==> config.mk <==
export PLATFORM = asap7
export DESIGN_NAME = note_seq
export DESIGN_NICKNAME = d
export VERILOG_FILES = /design/src/rtl/note_seq_pkg.sv /design/src/rtl/note_seq_beat_timer.sv /design/src/rtl/note_seq.sv
export SDC_FILE = /design/constraint.sdc
export NUM_CORES = 1
export LEC_CHECK = 0
export BUFFER_PORTS_ARGS = -buffer_cell BUFx2_ASAP7_75t_R
export CORE_UTILIZATION = 40
export CORNER = TC
export DETAILED_ROUTE_END_ITERATION = 16
export PLACE_DENSITY = 0.69
export SLEW_MARGIN = 20
export SYNTH_ARGS = -nofsm -noshare
export SYNTH_HDL_FRONTEND = slang
export SYNTH_SLANG_ARGS = --single-unit
==> constraint.sdc <==
# times in ps, capacitances in fF
create_clock -name fin -period 442 [get_ports fin]
set_clock_uncertainty 5 [all_clocks]
set_input_delay 88.4 -clock fin [delete_from_list [all_inputs] [get_ports fin]]
set_output_delay 88.4 -clock fin [all_outputs]
set_load 0.5 [all_outputs]
==> src/rtl/note_seq_pkg.sv <==
// note_seq shared types, note/frequency tables and melody ROM.
// Used by note_seq and beat_timer.
package note_seq_pkg;

  typedef enum logic [2:0] {
    S_IDLE,
    S_LOAD,
    S_PLAY,
    S_PAUSE,
    S_DONE
  } state_t;

  // ROM entry: {code[3:0], dur[2:0]}
  typedef logic [6:0] rom_t;

  localparam logic [3:0] N_REST = 4'd0;
  localparam logic [3:0] N_C4   = 4'd1;
  localparam logic [3:0] N_D4   = 4'd2;
  localparam logic [3:0] N_E4   = 4'd3;
  localparam logic [3:0] N_F4   = 4'd4;
  localparam logic [3:0] N_G4   = 4'd5;
  localparam logic [3:0] N_A4   = 4'd6;
  localparam logic [3:0] N_B4   = 4'd7;
  localparam logic [3:0] N_C5   = 4'd8;

  localparam int unsigned SONG_LEN = 16;

  // Hz per code; zero marks a rest
  localparam int unsigned FREQ [16] = '{
    0, 262, 294, 330, 349, 392, 440, 494,
    523, 0, 0, 0, 0, 0, 0, 0
  };

  localparam rom_t SONG [SONG_LEN] = '{
    {N_C4, 3'd1}, {N_C4, 3'd1},
    {N_G4, 3'd1}, {N_G4, 3'd1},
    {N_A4, 3'd1}, {N_A4, 3'd1},
    {N_G4, 3'd2}, {N_F4, 3'd1},
    {N_F4, 3'd1}, {N_E4, 3'd1},
    {N_E4, 3'd1}, {N_D4, 3'd1},
    {N_D4, 3'd1}, {N_C4, 3'd2},
    {N_REST, 3'd1}, {N_REST, 3'd1}
  };

  // Divide word for a note code; rests give 0 (silence)
  function automatic logic [31:0] div_of(
    input logic [3:0]  code,
    input int unsigned clk_hz
  );
    int unsigned f;
    f = FREQ[code];
    if (f == 0) return 32'd0;
    return clk_hz / f;
  endfunction

  // Indices past the ROM read as rests
  function automatic rom_t song_at(input logic [31:0] idx);
    if (idx >= SONG_LEN) return '0;
    return SONG[idx[3:0]];
  endfunction

endpackage

==> src/rtl/note_seq_beat_timer.sv <==
// Beat counter 0..BEAT_CYC-1 with freeze and clear.
// tick_o pulses on the terminal count while enabled.
module beat_timer
  import note_seq_pkg::*;
#(
  parameter int BEAT_CYC = 12500000
) (
  input  logic clk_i,
  input  logic rst_ni,
  input  logic en_i,
  input  logic clr_i,
  output logic tick_o
);

  localparam int W =
    (BEAT_CYC > 1) ? $clog2(BEAT_CYC) : 1;
  localparam logic [W-1:0] LAST = W'(BEAT_CYC - 1);

  logic [W-1:0] cnt_q, cnt_d;

  assign tick_o = en_i && (cnt_q == LAST);

  // Next count: clear wins, otherwise wrap at terminal count
  always_comb begin
    cnt_d = cnt_q;
    if (clr_i)
      cnt_d = '0;
    else if (en_i)
      cnt_d = tick_o ? '0 : cnt_q + 1'b1;
  end

  // Counter register with synchronous reset
  always_ff @(posedge clk_i) begin
    if (!rst_ni) cnt_q <= '0;
    else         cnt_q <= cnt_d;
  end

endmodule

==> src/rtl/note_seq.sv <==
// Melody sequencer feeding DIVN words to the tone divider.
// Define NOTE_SEQ_LOOP_EN to wrap to the first note instead of stopping.
module note_seq
  import note_seq_pkg::*;
#(
  parameter int unsigned CLK_HZ   = 50000000,
  parameter int          BEAT_CYC = 12500000,
  parameter int          NOTE_NUM = 16,
  localparam int IW = (NOTE_NUM > 1) ? $clog2(NOTE_NUM) : 1
) (
  input  logic          fin,
  input  logic          rst_n,
  input  logic          play,
  input  logic          restart,
  output logic [31:0]   DIVN,
  output logic          mute,
  output logic [IW-1:0] note_idx,
  output logic          done
);

  state_t        state_q;
  logic [31:0]   divn_q, shad_q;
  logic          mute_q, done_q;
  logic [IW-1:0] idx_q;
  logic [2:0]    left_q;

  rom_t        ent;
  logic [3:0]  code;
  logic [2:0]  dur1;
  logic [31:0] lut;
  logic        last;
  logic        tm_en, tm_clr, tick;

  assign ent  = song_at(32'(idx_q));
  assign code = ent[6:3];
  assign dur1 = (ent[2:0] == 3'd0) ? 3'd1 : ent[2:0];
  assign lut  = div_of(code, CLK_HZ);
  assign last = (idx_q == IW'(NOTE_NUM - 1));

  assign tm_en  = (state_q == S_PLAY) && play && !restart;
  assign tm_clr = (state_q == S_LOAD);

  beat_timer #(
    .BEAT_CYC(BEAT_CYC)
  ) u_beat (
    .clk_i (fin),
    .rst_ni(rst_n),
    .en_i  (tm_en),
    .clr_i (tm_clr),
    .tick_o(tick)
  );

  // Sequencer FSM with registered DIVN/mute/done
  always_ff @(posedge fin) begin
    if (!rst_n) begin
      state_q <= S_IDLE;
      divn_q  <= '0;
      shad_q  <= '0;
      mute_q  <= 1'b1;
      done_q  <= 1'b0;
      idx_q   <= '0;
      left_q  <= '0;
    end else if (restart) begin
      state_q <= S_LOAD;
      idx_q   <= '0;
      done_q  <= 1'b0;
    end else begin
      unique case (state_q)
        S_IDLE: begin
          if (play) begin
            state_q <= S_LOAD;
            idx_q   <= '0;
          end
        end
        S_LOAD: begin
          divn_q  <= lut;
          shad_q  <= lut;
          mute_q  <= (lut == 32'd0);
          left_q  <= dur1;
          state_q <= S_PLAY;
        end
        S_PLAY: begin
          if (!play) begin
            state_q <= S_PAUSE;
            divn_q  <= '0;
            mute_q  <= 1'b1;
          end else if (tick) begin
            left_q <= left_q - 3'd1;
            if (left_q == 3'd1) begin
              if (last) begin
`ifdef NOTE_SEQ_LOOP_EN
                state_q <= S_LOAD;
                idx_q   <= '0;
`else
                state_q <= S_DONE;
                divn_q  <= '0;
                mute_q  <= 1'b1;
                done_q  <= 1'b1;
`endif
              end else begin
                state_q <= S_LOAD;
                idx_q   <= idx_q + 1'b1;
              end
            end
          end
        end
        S_PAUSE: begin
          if (play) begin
            state_q <= S_PLAY;
            divn_q  <= shad_q;
            mute_q  <= (shad_q == 32'd0);
          end
        end
        S_DONE: begin
          state_q <= S_DONE;
        end
        default: state_q <= S_IDLE;
      endcase
    end
  end

  assign DIVN     = divn_q;
  assign mute     = mute_q;
  assign note_idx = idx_q;
  assign done     = done_q;

endmodule

==> asap7_excerpts/config.mk <==
# Some lines of asap7/config.mk
# A value set with ?= is a default, which the design's own settings replace.
export DONT_USE_CELLS          = *x1p*_ASAP7* *xp*_ASAP7*
export DONT_USE_CELLS          += SDF* ICG*
export MIN_ROUTING_LAYER       ?= M2
export MIN_CLK_ROUTING_LAYER   ?= M4
export MAX_ROUTING_LAYER       ?= M7
==> asap7_excerpts/tech.lef <==
# Some lines of asap7/lef/asap7_tech_1x_201209.lef
LAYER M2
  TYPE ROUTING ;
  DIRECTION HORIZONTAL ;
  WIDTH 0.018 ;
  PITCH 0.045 0.036 ;
END M2
LAYER M3
  TYPE ROUTING ;
  DIRECTION VERTICAL ;
  PITCH 0.036 ;
  WIDTH 0.018 ;
END M3
LAYER M4
  TYPE ROUTING ;
  DIRECTION HORIZONTAL ;
  PITCH 0.048 ;
  WIDTH 0.024 ;
END M4
LAYER M5
  TYPE ROUTING ;
  DIRECTION VERTICAL ;
  PITCH 0.048 ;
  WIDTH 0.024 ;
END M5
LAYER M6
  TYPE ROUTING ;
  DIRECTION HORIZONTAL ;
  PITCH 0.064 ;
  WIDTH 0.032 ;
END M6
LAYER M7
  TYPE ROUTING ;
  DIRECTION VERTICAL ;
  PITCH 0.064 ;
  WIDTH 0.032 ;
  TYPE ROUTING ;
  DIRECTION VERTICAL ;
END M7
# Some lines of asap7/lef/asap7sc7p5t_28_R_1x_220121a.lef
SITE asap7sc7p5t
  CLASS CORE ;
  SIZE 0.054 BY 0.270 ;
END asap7sc7p5t
==> asap7_excerpts/setRC.tcl <==
# Some lines of asap7/setRC.tcl
# kohm/um and fF/um, for estimates until the routed wires are extracted.
set_layer_rc -layer M2 -resistance 4.62311E-02 -capacitance 1.84542E-01
set_layer_rc -layer M3 -resistance 3.63251E-02 -capacitance 1.53955E-01
set_layer_rc -layer M4 -resistance 2.03083E-02 -capacitance 1.89434E-01
set_layer_rc -layer M5 -resistance 1.93005E-02 -capacitance 1.71593E-01
set_layer_rc -layer M6 -resistance 1.18619E-02 -capacitance 1.76146E-01
set_layer_rc -layer M7 -resistance 1.25311E-02 -capacitance 1.47030E-01
set_wire_rc -signal -resistance 3.23151E-02 -capacitance 1.73323E-01
set_wire_rc -clock -resistance 5.13971E-02 -capacitance 1.44549E-01
==> asap7_excerpts/cells.lib <==
/* An excerpt, not the whole library; the values are those that the flow read. It holds, for a
   selection of cell families, the type with the most instances after synthesis (run 1). Some cells
   of the worst setup path after synthesis (run 1) are included. Some of that path's arcs have their
   delay table, in full. Units and nominal conditions, the same in each file, are given once. Other
   cells, attributes and tables are omitted. */
/* asap7/lib/NLDM/asap7sc7p5t_INVBUF_RVT_TT_nldm_220122.lib.gz */
library (asap7sc7p5t_INVBUF_RVT_TT_nldm_211120) {
  delay_model : table_lookup;
  capacitive_load_unit (1,ff);
  leakage_power_unit : "1pW";
  time_unit : "1ps";
  voltage_unit : "1V";
  nom_temperature : 25;
  nom_voltage : 0.7;
  operating_conditions (PVT_0P7V_25C) {
    process : 1;
    temperature : 25;
    voltage : 0.7;
  }
  lu_table_template (delay_template_7x7_x1) {
    variable_1 : input_net_transition;
    variable_2 : total_output_net_capacitance;
  }
  cell (BUFx2_ASAP7_75t_R) {
    area : 0.0729;
    leakage_power () {
      value : 136.426;
    }
    pin (Y) {
      direction : output;
      function : "A";
      timing () {
        related_pin : "A";
        timing_sense : positive_unate;
        timing_type : combinational;
        cell_fall (delay_template_7x7_x1) {
          index_1 ("5, 10, 20, 40, 80, 160, 320");
          index_2 ("1.44, 2.88, 5.76, 11.52, 23.04, 46.08, 92.16");
          values ( \
            "18.469, 21.5177, 26.7805, 36.4587, 55.2937, 92.8053, 167.651", \
            "20.1543, 23.2247, 28.4881, 38.1668, 57.0363, 94.5265, 169.396", \
            "23.8343, 26.8191, 32.0155, 41.7962, 60.6564, 98.2173, 173.081", \
            "30.2713, 33.4216, 38.7057, 48.4234, 67.1997, 104.667, 179.54", \
            "39.1506, 42.5447, 48.1008, 57.9234, 76.8625, 114.324, 189.127", \
            "51.4428, 55.2048, 61.1634, 71.2342, 90.1515, 127.804, 202.553", \
            "67.8243, 72.1925, 78.8022, 89.4095, 108.375, 145.638, 220.33" \
          );
        }
      }
    }
    pin (A) {
      direction : input;
      capacitance : 0.534279;
      rise_capacitance : 0.534279;
      fall_capacitance : 0.53423;
    }
  }
  cell (INVx1_ASAP7_75t_R) {
    area : 0.04374;
    leakage_power () {
      value : 51.1588;
    }
    pin (Y) {
      direction : output;
      function : "!A";
    }
    pin (A) {
      direction : input;
      capacitance : 0.619928;
      rise_capacitance : 0.619928;
      fall_capacitance : 0.619647;
    }
  }
}
/* asap7/lib/NLDM/asap7sc7p5t_SEQ_RVT_TT_nldm_220123.lib */
library (asap7sc7p5t_SEQ_RVT_TT_nldm_220123) {
  cell (DFFHQNx1_ASAP7_75t_R) {
    area : 0.2916;
    leakage_power () {
      value : 229.737;
    }
    pin (QN) {
      direction : output;
      function : "IQN";
    }
    pin (CLK) {
      direction : input;
      capacitance : 0.474736;
      rise_capacitance : 0.474467;
      fall_capacitance : 0.474736;
    }
    pin (D) {
      direction : input;
      capacitance : 0.558822;
      rise_capacitance : 0.558822;
      fall_capacitance : 0.555706;
    }
    ff (IQN,IQNN) {
      clocked_on : "CLK";
      next_state : "!D";
    }
  }
}
/* asap7/lib/NLDM/asap7sc7p5t_SIMPLE_RVT_TT_nldm_211120.lib.gz */
library (asap7sc7p5t_SIMPLE_RVT_TT_nldm_211120) {
  lu_table_template (delay_template_7x7_x1) {
    variable_1 : input_net_transition;
    variable_2 : total_output_net_capacitance;
  }
  cell (AND3x1_ASAP7_75t_R) {
    area : 0.08748;
    leakage_power () {
      value : 100.76;
    }
    pin (Y) {
      direction : output;
      function : "(A * B * C)";
    }
    pin (A) {
      direction : input;
      capacitance : 0.589755;
      rise_capacitance : 0.589102;
      fall_capacitance : 0.589755;
    }
    pin (B) {
      direction : input;
      capacitance : 0.553015;
      rise_capacitance : 0.553015;
      fall_capacitance : 0.541101;
    }
    pin (C) {
      direction : input;
      capacitance : 0.55229;
      rise_capacitance : 0.55229;
      fall_capacitance : 0.539277;
    }
  }
  cell (NAND2x1_ASAP7_75t_R) {
    area : 0.08748;
    leakage_power () {
      value : 91.2355;
    }
    pin (Y) {
      direction : output;
      function : "(!A) + (!B)";
    }
    pin (A) {
      direction : input;
      capacitance : 0.990183;
      rise_capacitance : 0.990183;
      fall_capacitance : 0.953971;
    }
    pin (B) {
      direction : input;
      capacitance : 0.990331;
      rise_capacitance : 0.988843;
      fall_capacitance : 0.990331;
    }
  }
  cell (OR4x1_ASAP7_75t_R) {
    area : 0.10206;
    pin (Y) {
      direction : output;
      function : "(A) + (B) + (C) + (D)";
      timing () {
        related_pin : "D";
        timing_sense : positive_unate;
        timing_type : combinational;
        cell_fall (delay_template_7x7_x1) {
          index_1 ("5, 10, 20, 40, 80, 160, 320");
          index_2 ("0.72, 1.44, 2.88, 5.76, 11.52, 23.04, 46.08");
          values ( \
            "36.674, 40.7448, 47.3437, 58.3922, 78.1093, 115.792, 190.54", \
            "37.6846, 41.7428, 48.3407, 59.393, 79.099, 116.809, 191.546", \
            "39.549, 43.6281, 50.2253, 61.2706, 80.98, 118.685, 193.412", \
            "42.9612, 47.0284, 53.5922, 64.6341, 84.3385, 122.039, 196.768", \
            "47.8582, 52.0525, 58.8766, 70.0989, 89.9795, 127.712, 202.461", \
            "54.7942, 59.236, 66.3184, 77.8726, 98.0583, 136.125, 210.858", \
            "65.7483, 70.5089, 78.165, 90.1969, 110.737, 148.931, 224.166" \
          );
        }
      }
    }
    pin (A) {
      direction : input;
      capacitance : 0.596175;
      rise_capacitance : 0.596175;
      fall_capacitance : 0.592498;
    }
    pin (B) {
      direction : input;
      capacitance : 0.551855;
      rise_capacitance : 0.541074;
      fall_capacitance : 0.551855;
    }
    pin (C) {
      direction : input;
      capacitance : 0.547777;
      rise_capacitance : 0.537029;
      fall_capacitance : 0.547777;
    }
    pin (D) {
      direction : input;
      capacitance : 0.567232;
      rise_capacitance : 0.554792;
      fall_capacitance : 0.567232;
    }
  }
}
### Use of the excerpt's cells after synthesis (run 1)

Cells by type:

| cell | number | area (um^2) |
|---|---|---|
| DFFHQNx1 | 66 | 19.246 |
| NAND2x1 | 54 | 4.724 |
| INVx1 | 48 | 2.100 |
| BUFx2 | 41 | 2.989 |
| AND3x1 | 36 | 3.149 |
| OR4x1 | 9 | 0.919 |
| types not in the excerpt (22) | 178 | 18.794 |
| total | 432 | 51.919 |

### Slew, load and delay along the worst setup path after synthesis (run 1)

OpenSTA, ideal clock, no wires.

| launch | value |
|---|---|
| kind | input -> register |
| input arrival | 88.4 ps |

Arcs:

| cell | arc | edge in and out | slew at the input (ps) | load (fF) | cell delay (ps) |
|---|---|---|---|---|---|
| INVx1 | A -> Y | rise -> fall | 0.0 | 3.80 | 14.3 |
| OR4x1 | B -> Y | fall -> fall | 26.9 | 2.53 | 48.2 |
| OR5x1 | C -> Y | fall -> fall | 26.5 | 1.00 | 49.2 |
| OR5x1 | D -> Y | fall -> fall | 18.4 | 0.53 | 46.3 |
| BUFx2 | A -> Y | fall -> fall | 14.8 | 4.68 | 28.2 |
| OR4x1 | D -> Y | fall -> fall | 20.2 | 1.51 | 44.0 |
| XOR2x2 | B -> Y | fall -> rise | 19.8 | 0.53 | 35.3 |
| AND2x2 | B -> Y | rise -> rise | 8.9 | 0.56 | 18.5 |

| end of the path | value |
|---|---|
| arrival | 372.4 ps |
| data required time | 419.7 ps |
| path slack | 47.3 ps |

==> results of run 1 <==
cell families (layout without fill, tap and decap cells):
logic type                count (synthesis)  in the layout  synth area share (%)
and+or+nand+nor                         171            171                  29.7
AOI/OAI and AO/OA                        94             94                  20.3
other                                     1             14                0.0842
DFF                                      66             66                  37.1
buffers and inverters                    92            103                  10.4
xor gates and xnor gates                  8              8                  2.47
metal layers:
layer / vias to the layer above / GRT usage, %
M1: 1494 / -
M6: 0 / 0
M7: - / 0
M4: 31 / 2.45
M3: 160 / 13.4
M5: 0 / 2.00
M2: 1966 / 14.3
area by class of cell:
class / instances / area, sq um
timing repair buffer: 39 / 3.08
tap: 82 / 2.39
multi-input combinational: 273 / 27.3
sequential: 66 / 19.2
tie: 14 / 0.612
clock buffer: 15 / 2.25
inverter: 48 / 2.10
clock inverter: 1 / 0.0729
fill: 647 / 68.5
metrics by stage:
step | setup WS [ps] | util, % | cell area [sq um] | instances
2_1_floorplan | 47.3 | - | 52.5 | 445
4_1_cts | 30.8 | 45.4 | 57.0 | 538
3_5_place_dp | 27.8 | 43.6 | 54.7 | 522
5_1_grt | 17.6 | 45.4 | 57.0 | 538
3_3_place_gp | 30.5 | 43.6 | 54.7 | 522
6_report | 28.2 | 45.4 | 57.0 | 538
cells in the final DEF (no fill, tap or decap), drive strengths merged:
cell,count
DFFHQN,66
XNOR2,1
OR3,25
NOR3,1
OAI22,3
OR4,9
OR2,10
TIELO,14
XOR2,7
OR5,4
AND5,4
OA21,7
AOI21,4
AND3,36
INV,49
BUF,54
OA211,25
OAI21,13
AND4,3
NOR2,6
AO221,11
NAND2,54
AND2,19
AO21,26
AO32,5
path summary, 6_finish.rpt:
path	start	to
max reg2reg	u_beat.cnt_q[11]	DIVN[1]
min	done	done
min reg2reg	done	done
max	u_beat.cnt_q[11]	DIVN[1]
state kept, by name, indices dropped and copies added, names as in the netlist:
| signal | cells |
|---|---|
| state_q | 3 |
| DIVN | 15 |
| done | 1 |
| mute | 1 |
| left_q | 3 |
| shad_q | 15 |
| note_idx | 4 |
| u_beat.cnt_q | 24 |
worst max-delay path, stage by stage (launching register included):
cell and delay [ps]:
DFFHQNx1 66, OR4x1 55, OR4x1 42, OR5x1 52, OR5x1 53, AO21x2 46, BUFx6f 34, AO221x1 34
AND3x1 18
power by group through the flow:
| stage | logic, mW | clock network, mW | registers [mW] |
|---|---|---|---|
| 5_1_grt | 0.0532 | 0.171 | 0.195 |
| 2_1_floorplan | 0.0442 | 0 | 0.201 |
| 3_3_place_gp | 0.0496 | 0 | 0.202 |
| 3_5_place_dp | 0.0501 | 0 | 0.202 |
| 6_report | 0.0503 | 0.162 | 0.194 |
| 4_1_cts | 0.0503 | 0.165 | 0.195 |
==> out/metrics.yaml, run 1 <==
status: "finished, final reports clean"
synth_cell_types: 28
synth.most_common_cell: "DFFHQNx1"
power_leakage_nw: 51.9
core_sq_um: 126
power_switching_mw: 0.0957
fp.dieW_um: 13.4
arrival_ps: 467
ctsResizeCount: 0
endpoint_kind: "flop"
cts-buffers-inserted: 9
p_int_mw: 0.311
hpwl_um: 693
cp.required_ps: 495
num-nets-final: 455
synthesis.area_sq_um: 51.9
netSwitchingFraction_pct: 23.5
grt_max_degree: 42
synthTopCellsByArea: "DFFHQNx1 37%, NAND2x1 9.1%, AND3x1 6.1%, BUFx2 5.8%, OA211x2 5.6%"
wl_m3_um: 489
routed.top_layer: "M5"
dr.pass1.iters: 4
fmax_mhz: 2420
whs_ps: 50.5
ys_ff_latch: 66
postCtsSetupBuffers: 0
synth_common_cells: "66 x DFFHQNx1, 54 x NAND2x1, 48 x INVx1"
place.gp.congestion: 0.565
num_vias: 3651
avgSynthCellArea_sq_um: 0.120
syn_inst: 432
wl_m4_um: 65
numPortBuffers: 27
slew_violations: 0
rows: 41
wire_per_inst_um: 1.76
rsz0062_at_grt: "false"
ir_drop_mv: 2.10
start_util_pct: 41.4
cp-start-kind: "flop"
ys_seq_area_share_pct: 37.1
grt_pass1_vias: 3397
powerDensity_nw_per_um2: 7150
dieArea_sq_um: 179
wl_um: 949
relSlewSlack_pct: 58.3
ys_async_sr_fraction_pct: 0
path_class: "flop to flop"
areaGrowthSynthToFinish_pct: 9.77
hold_buffers: 0
cap_violations: 0
antenna_left: 0
synth_area_leader_cell: "DFFHQNx1"
clkPwrFrac_pct: 39.9
clk_latency_ps: 63
clock_sinks: 66
seqPwrFrac_pct: 47.8
die_y_um: 13.4
hold_violations: 0
comb_power_share_pct: 12.3
cts_max_path_buffers: 2
wirelength_m2_um: 370
cts.clk_slew.worst_paths_ps: 22
rr_worst_depth: 8
overflow: 0
period_minus_slack_ps: 414
ys_warn_count: 1
power_mw: 0.407
io_pins: 42
cts_root_buffer: "BUFx4"
drc: 0
min_period_over_period_pct: 93.6
drive_gt1_share_pct: 27.4
grt.total_usage_pct: 6.58
cts_tree: "done"
hp-class: "flop to flop"
dr.first_iter.drc_count: 96
setup_tns_ps: 0
h-tree-depth: 3
crit_fanout: 16
tightest_slew_ps: 133
r2r_setup_slack_ps: 28
synthFlopType: "DFFHQNx1"
hold_path_depth: 1
setup_violations: 0
vias_per_cell: 6.79
antenna-diode-count: 0
synth_top_area_share_pct: 37.1
grt_pass1_wl_um: 1540
Power figures use the tool's default switching activity.
==> run 2: changes to the inputs <==
--- a/config.mk
+++ b/config.mk
@@ -13,4 +13,6 @@
 export SLEW_MARGIN = 20
 export SYNTH_ARGS = -nofsm -noshare
 export SYNTH_HDL_FRONTEND = slang
+export SYNTH_HIERARCHICAL = 1
+export SYNTH_MINIMUM_KEEP_SIZE = 0
 export SYNTH_SLANG_ARGS = --single-unit
==> out/metrics.yaml, run 2 <==
status: "finished, final reports clean"
antenna-diode-count: 0
cts_root_buffer: "BUFx4"
power_switching_mw: 0.0875
tightest_slew_ps: 150
vias_per_cell: 6.98
die_y_um: 13.5
antenna_left: 0
ys_warn_count: 33
h-tree-depth: 3
place.gp.congestion: 0.536
drc: 0
fp.dieW_um: 13.5
ys_async_sr_fraction_pct: 0
seqPwrFrac_pct: 55.3
cp.required_ps: 487
cp-start-kind: "flop"
grt_max_degree: 22
fillerInstances: 653
mostFrequentLayoutCell: "DFFHQNx1"
start_util_pct: 40.8
numPortBuffers: 27
postCtsSetupBuffers: 0
critPathMaxStageDelay_ps: 58
areaGrowthSynthToFinish_pct: 7.96
powerDensity_nw_per_um2: 5980
hp-class: "flop to flop"
clock_sinks: 66
cap_violations: 0
regMostFlops: "u_beat/cnt_q"
grt.total_usage_pct: 6.59
synthTopCellsByArea: "DFFHQNx1 36%, NAND2x1 5.8%, AND3x1 4.6%, OR3x1 4.6%, OAI22x1 4.4%"
min_period_over_period_pct: 89.5
dr.pass1.iters: 3
p_int_mw: 0.254
hold_buffers: 0
crit_fanout: 14
setup_violations: 0
slew_violations: 0
worstReg2RegStart: "state_q[1]"
dieArea_sq_um: 182
timing.final.ws_setup_ps: 46.5
path_class: "flop to flop"
ctsResizeCount: 0
ys_ff_latch: 66
largest_reg_flops: 24
wl_um: 953
io_pins: 42
overflow: 0
ir_drop_mv: 2.08
synth_area_leader_cell: "DFFHQNx1"
rows: 42
hold_violations: 0
whs_ps: 53.6
wire_per_inst_um: 1.79
num-nets-final: 449
cts-buffers-inserted: 9
crit_path_cell_trace: "INVx2 -> AND3x1 -> AND2x2 -> INVx2 -> OR3x1 -> NOR2x1 -> AND4x1 -> INVx1 -> OR4x1 -> AO211x2 -> BUFx6f -> NAND2x1 -> OA211x2"
cp_slowest_cell: "DFFHQNx1"
relSlewSlack_pct: 53.1
syn_inst: 419
final_cell_mix: "66 x DFFHQNx1, 44 x INVx1, 35 x NAND2x1"
cts.clk_slew.worst_paths_ps: 21
synth_cell_types: 37
arrival_ps: 441
netSwitchingFraction_pct: 25.6
hp-start: "shad_q[6]"
startpoint: "state_q[1]"
synth_top_area_share_pct: 36.4
synthesis.area_sq_um: 52.9
fin_cells: 532
dpl_cell_area_sq_um: 55.7
endpoint_kind: "flop"
num_vias: 3714
grt_pass1_wl_um: 1550
cp_common_cell: "INVx2"
drive_gt1_share_pct: 29.5
cts_max_path_buffers: 2
synthFlopType: "DFFHQNx1"
clkPwrFrac_pct: 32.9
dp.cells: 518
hpwl_um: 707
period_minus_slack_ps: 395
final_cell_area_sq_um: 57.1
synth.most_common_cell: "DFFHQNx1"
cp_top_family: "simple AND/OR/NAND/NOR gates"
dr.first_iter.drc_count: 87
place_ws_ps: -0.717
rsz0062_at_grt: "false"
fmax_mhz: 2530
worst-path-buf-inv: 4
cts_tree: "done"
core_sq_um: 130
synth_common_cells: "66 x DFFHQNx1, 45 x INVx1, 35 x NAND2x1"
clk_latency_ps: 63
comb_power_share_pct: 11.8
avgSynthCellArea_sq_um: 0.126
power_mw: 0.341
ys_seq_area_share_pct: 36.4
power_leakage_nw: 52.2
grt_pass1_vias: 3398
-- run 2: cell types whose count changed in the layout (fill, tap and decap cells not counted), sizes merged, moves of 3 or more --
cell,before,now
OA211,25,20
NAND2,54,35
OA21,7,13
OAI21,13,17
AND4,3,9
AO221,11,3
AND3,36,31
OAI22,3,16
OR3,25,28
XNOR2,1,4
OR4,9,16
AO21,26,12
-- run 2: path summary, 6_finish.rpt --
| check | end | slack [ps] | cells past startpoint |
|---|---|---|---|
| min | shad_q[6] | 54 | 1 |
| min reg2reg | shad_q[6] | 54 | 1 |
| max | DIVN[3] | 47 | 13 |
| max reg2reg | DIVN[3] | 47 | 13 |
-- run 2: through the flow --
stage / utilization [%] / TNS (ps)
6_report: 44.0 / 0
2_1_floorplan: - / 0
5_1_grt: 44.0 / 0
3_5_place_dp: 42.9 / -0.728
4_1_cts: 44.0 / 0
3_3_place_gp: 42.9 / 0
-- run 2: layout make-up --
cell class	count	area [sq um]	share of cell area [%]
Clock buffer	12	1.27	2.22
Clock inverter	2	0.146	0.255
Inverter	46	2.04	3.57
Multi-Input combinational cell	267	28.0	49.0
Sequential cell	66	19.2	33.7
Tap cell	84	2.45	4.29
Tie cell	14	0.612	1.07
Timing Repair Buffer	41	3.37	5.90
-- run 2: worst reg2reg max path: cells and delay by family, from the launching register on --
family,cells,stage delay [ps]
DFF,1,58
and+or+nand+nor,7,191
buffers and inverters,4,68
AOI/OAI and AO/OA,2,61
-- run 2: cells by family (layout without fill, tap and decap cells) --
logic type      after synthesis  after routing  synth area share [%]
buf+inv                      85            101                  10.6
flops                        66             66                  36.4
other cells                   1             14                0.0827
simple gates                161            161                  28.2
compound gates               96             96                  21.7
xor+xnor                     10             10                  3.03
-- run 2: power by group through the flow --
stage	Sequential, mW	Clock, mW	Combinational (mW)
3_3_place_gp	0.196	0	0.0397
2_1_floorplan	0.195	0	0.0364
6_report	0.189	0.112	0.0401
5_1_grt	0.189	0.120	0.0425
3_5_place_dp	0.196	0	0.0401
4_1_cts	0.189	0.114	0.0402
-- run 2: per-layer routing --
metal,vias to the layer above,track usage [%],wire length (um)
M1,1499,-,-
M2,1987,15.2,391
M3,196,12.5,456
M4,32,2.45,75
M5,0,2.10,30
M6,0,0,0
M7,-,0,0
==> run 3: changes to the inputs <==
--- a/config.mk
+++ b/config.mk
@@ -9,7 +9,8 @@
 export CORE_UTILIZATION = 40
 export CORNER = TC
 export DETAILED_ROUTE_END_ITERATION = 16
-export PLACE_DENSITY = 0.69
+export PLACE_DENSITY_LB_ADDON = 0.05
+export RECOVER_POWER = 100
 export SLEW_MARGIN = 20
 export SYNTH_ARGS = -nofsm -noshare
 export SYNTH_HDL_FRONTEND = slang
==> out/metrics.yaml, run 3 (synthesis gave the netlist of run 2 again) <==
status: "finished, final reports clean"
num-nets-final: 450
wirelength_m2_um: 428
grt_pass1_wl_um: 1710
whs_ps: 53.3
endpoint_kind: "flop"
wl_m4_um: 58
relSlewSlack_pct: 55.1
powerDensity_nw_per_um2: 6430
drive_gt1_share_pct: 29.7
vias_per_cell: 7.10
multiInputGateArea_sq_um: 28.0
wl_um: 1070
path_class: "flop to flop"
dieArea_sq_um: 182
postCtsSetupBuffers: 0
clock_sinks: 66
place_ws_ps: -2.64
die_y_um: 13.5
core_sq_um: 130
wire_per_inst_um: 1.99
antenna_left: 0
min_period_over_period_pct: 93.7
final_util_pct: 44.3
rsz0062_at_grt: "false"
place.gp.congestion: 0.547
cts_tree: "done"
regMostFlops: "u_beat/cnt_q"
h-tree-depth: 3
grt_pass1_vias: 3577
fp.dieW_um: 13.5
areaGrowthSynthToFinish_pct: 8.76
dpl_cell_area_sq_um: 55.7
dr.pass1.iters: 4
timing.final.ws_setup_ps: 27.8
slew_violations: 0
dr.first_iter.drc_count: 81
cts.clk_slew.worst_paths_ps: 23
final_cell_area_sq_um: 57.5
drc: 0
rows: 42
ir_drop_mv: 2.64
fillerInstances: 689
start_util_pct: 40.8
register_area_sq_um: 19.2
cts_max_path_buffers: 2
period_minus_slack_ps: 414
hpwl_um: 783
cp.required_ps: 489
largest_reg_flops: 24
clk_latency_ps: 63
tightest_slew_ps: 144
cts-buffers-inserted: 9
cap_violations: 0
wl_m3_um: 546
setup_violations: 0
setup_tns_ps: 0
power_leakage_nw: 52.6
cts_root_buffer: "BUFx4"
mostFrequentLayoutCell: "DFFHQNx1"
io_pins: 42
grt_max_degree: 22
hp-class: "flop to flop"
fmax_mhz: 2410
arrival_ps: 461
cp-start-kind: "flop"
num_vias: 3799
overflow: 0
ctsResizeCount: 0
crit_fanout: 15
hold_violations: 0
final_cell_mix: "66 x DFFHQNx1, 45 x INVx1, 36 x BUFx2"
grt.total_usage_pct: 7.46
antenna-diode-count: 0
hold_buffers: 0
numPortBuffers: 27
[run 3: cell types whose count changed in the layout (fill, tap and decap cells not counted)]
cell    previous run  this run
BUFx2             27        36
BUFx3             11         6
BUFx4f             3         0
BUFx10             0         1
BUFx24             0         1
BUFx6f             3         2
INVx1             44        45
INVx2              2         1
INVx3              2         3
[run 3: area by class of cell]
class / instances / share of cell area [%]
inverter: 46 / 3.52
tie: 14 / 1.06
sequential: 66 / 33.4
timing repair buffer: 42 / 5.73
clock inverter: 3 / 0.380
multi-input combinational: 267 / 48.6
tap: 84 / 4.26
clock buffer: 13 / 2.96
[run 3: path summary, 6_finish.rpt]
check | startpoint | depth (start not counted) | end | slack [ps]
setup / recovery | state_q[1] | 13 | DIVN[8] | 28
hold / removal | shad_q[10] | 1 | shad_q[10] | 53
setup reg to reg | state_q[1] | 13 | DIVN[8] | 28
hold reg to reg | shad_q[10] | 1 | shad_q[10] | 53
[run 3: power breakdown]
group,switching (mW),internal [mW]
Combinational,0.0211,0.0189
Clock,0.0659,0.0754
Sequential,0.00498,0.184
Total,0.0920,0.278
[run 3: metrics by stage]
stage	instances	total power, mW
after CTS	535	0.374
after global routing	535	0.382
after floorplan	432	0.232
after global placement	519	0.236
after detailed placement	519	0.236
final	535	0.370
[run 3: metal layers]
metal  global-route usage, %  up-vias  part of all wire, %
M1                         -     1503                    -
M2                      15.7     2119                   40
M3                      15.4      135                   51
M4                      2.25       42                  5.4
M5                      2.98        0                  3.3
M6                         0        0                    0
M7                         0        -                    0
[run 3: worst max-delay path: stages (launching register included)]
cell and delay [ps]:
DFFHQNx1 57, INVx1 33, AND3x1 37, AND2x2 25
INVx2 8, OR3x1 34, NOR2x1 13, AND4x1 37
INVx1 10, OR4x1 40, AO211x2 31, BUFx6f 25
NAND2x1 14, OA211x2 27
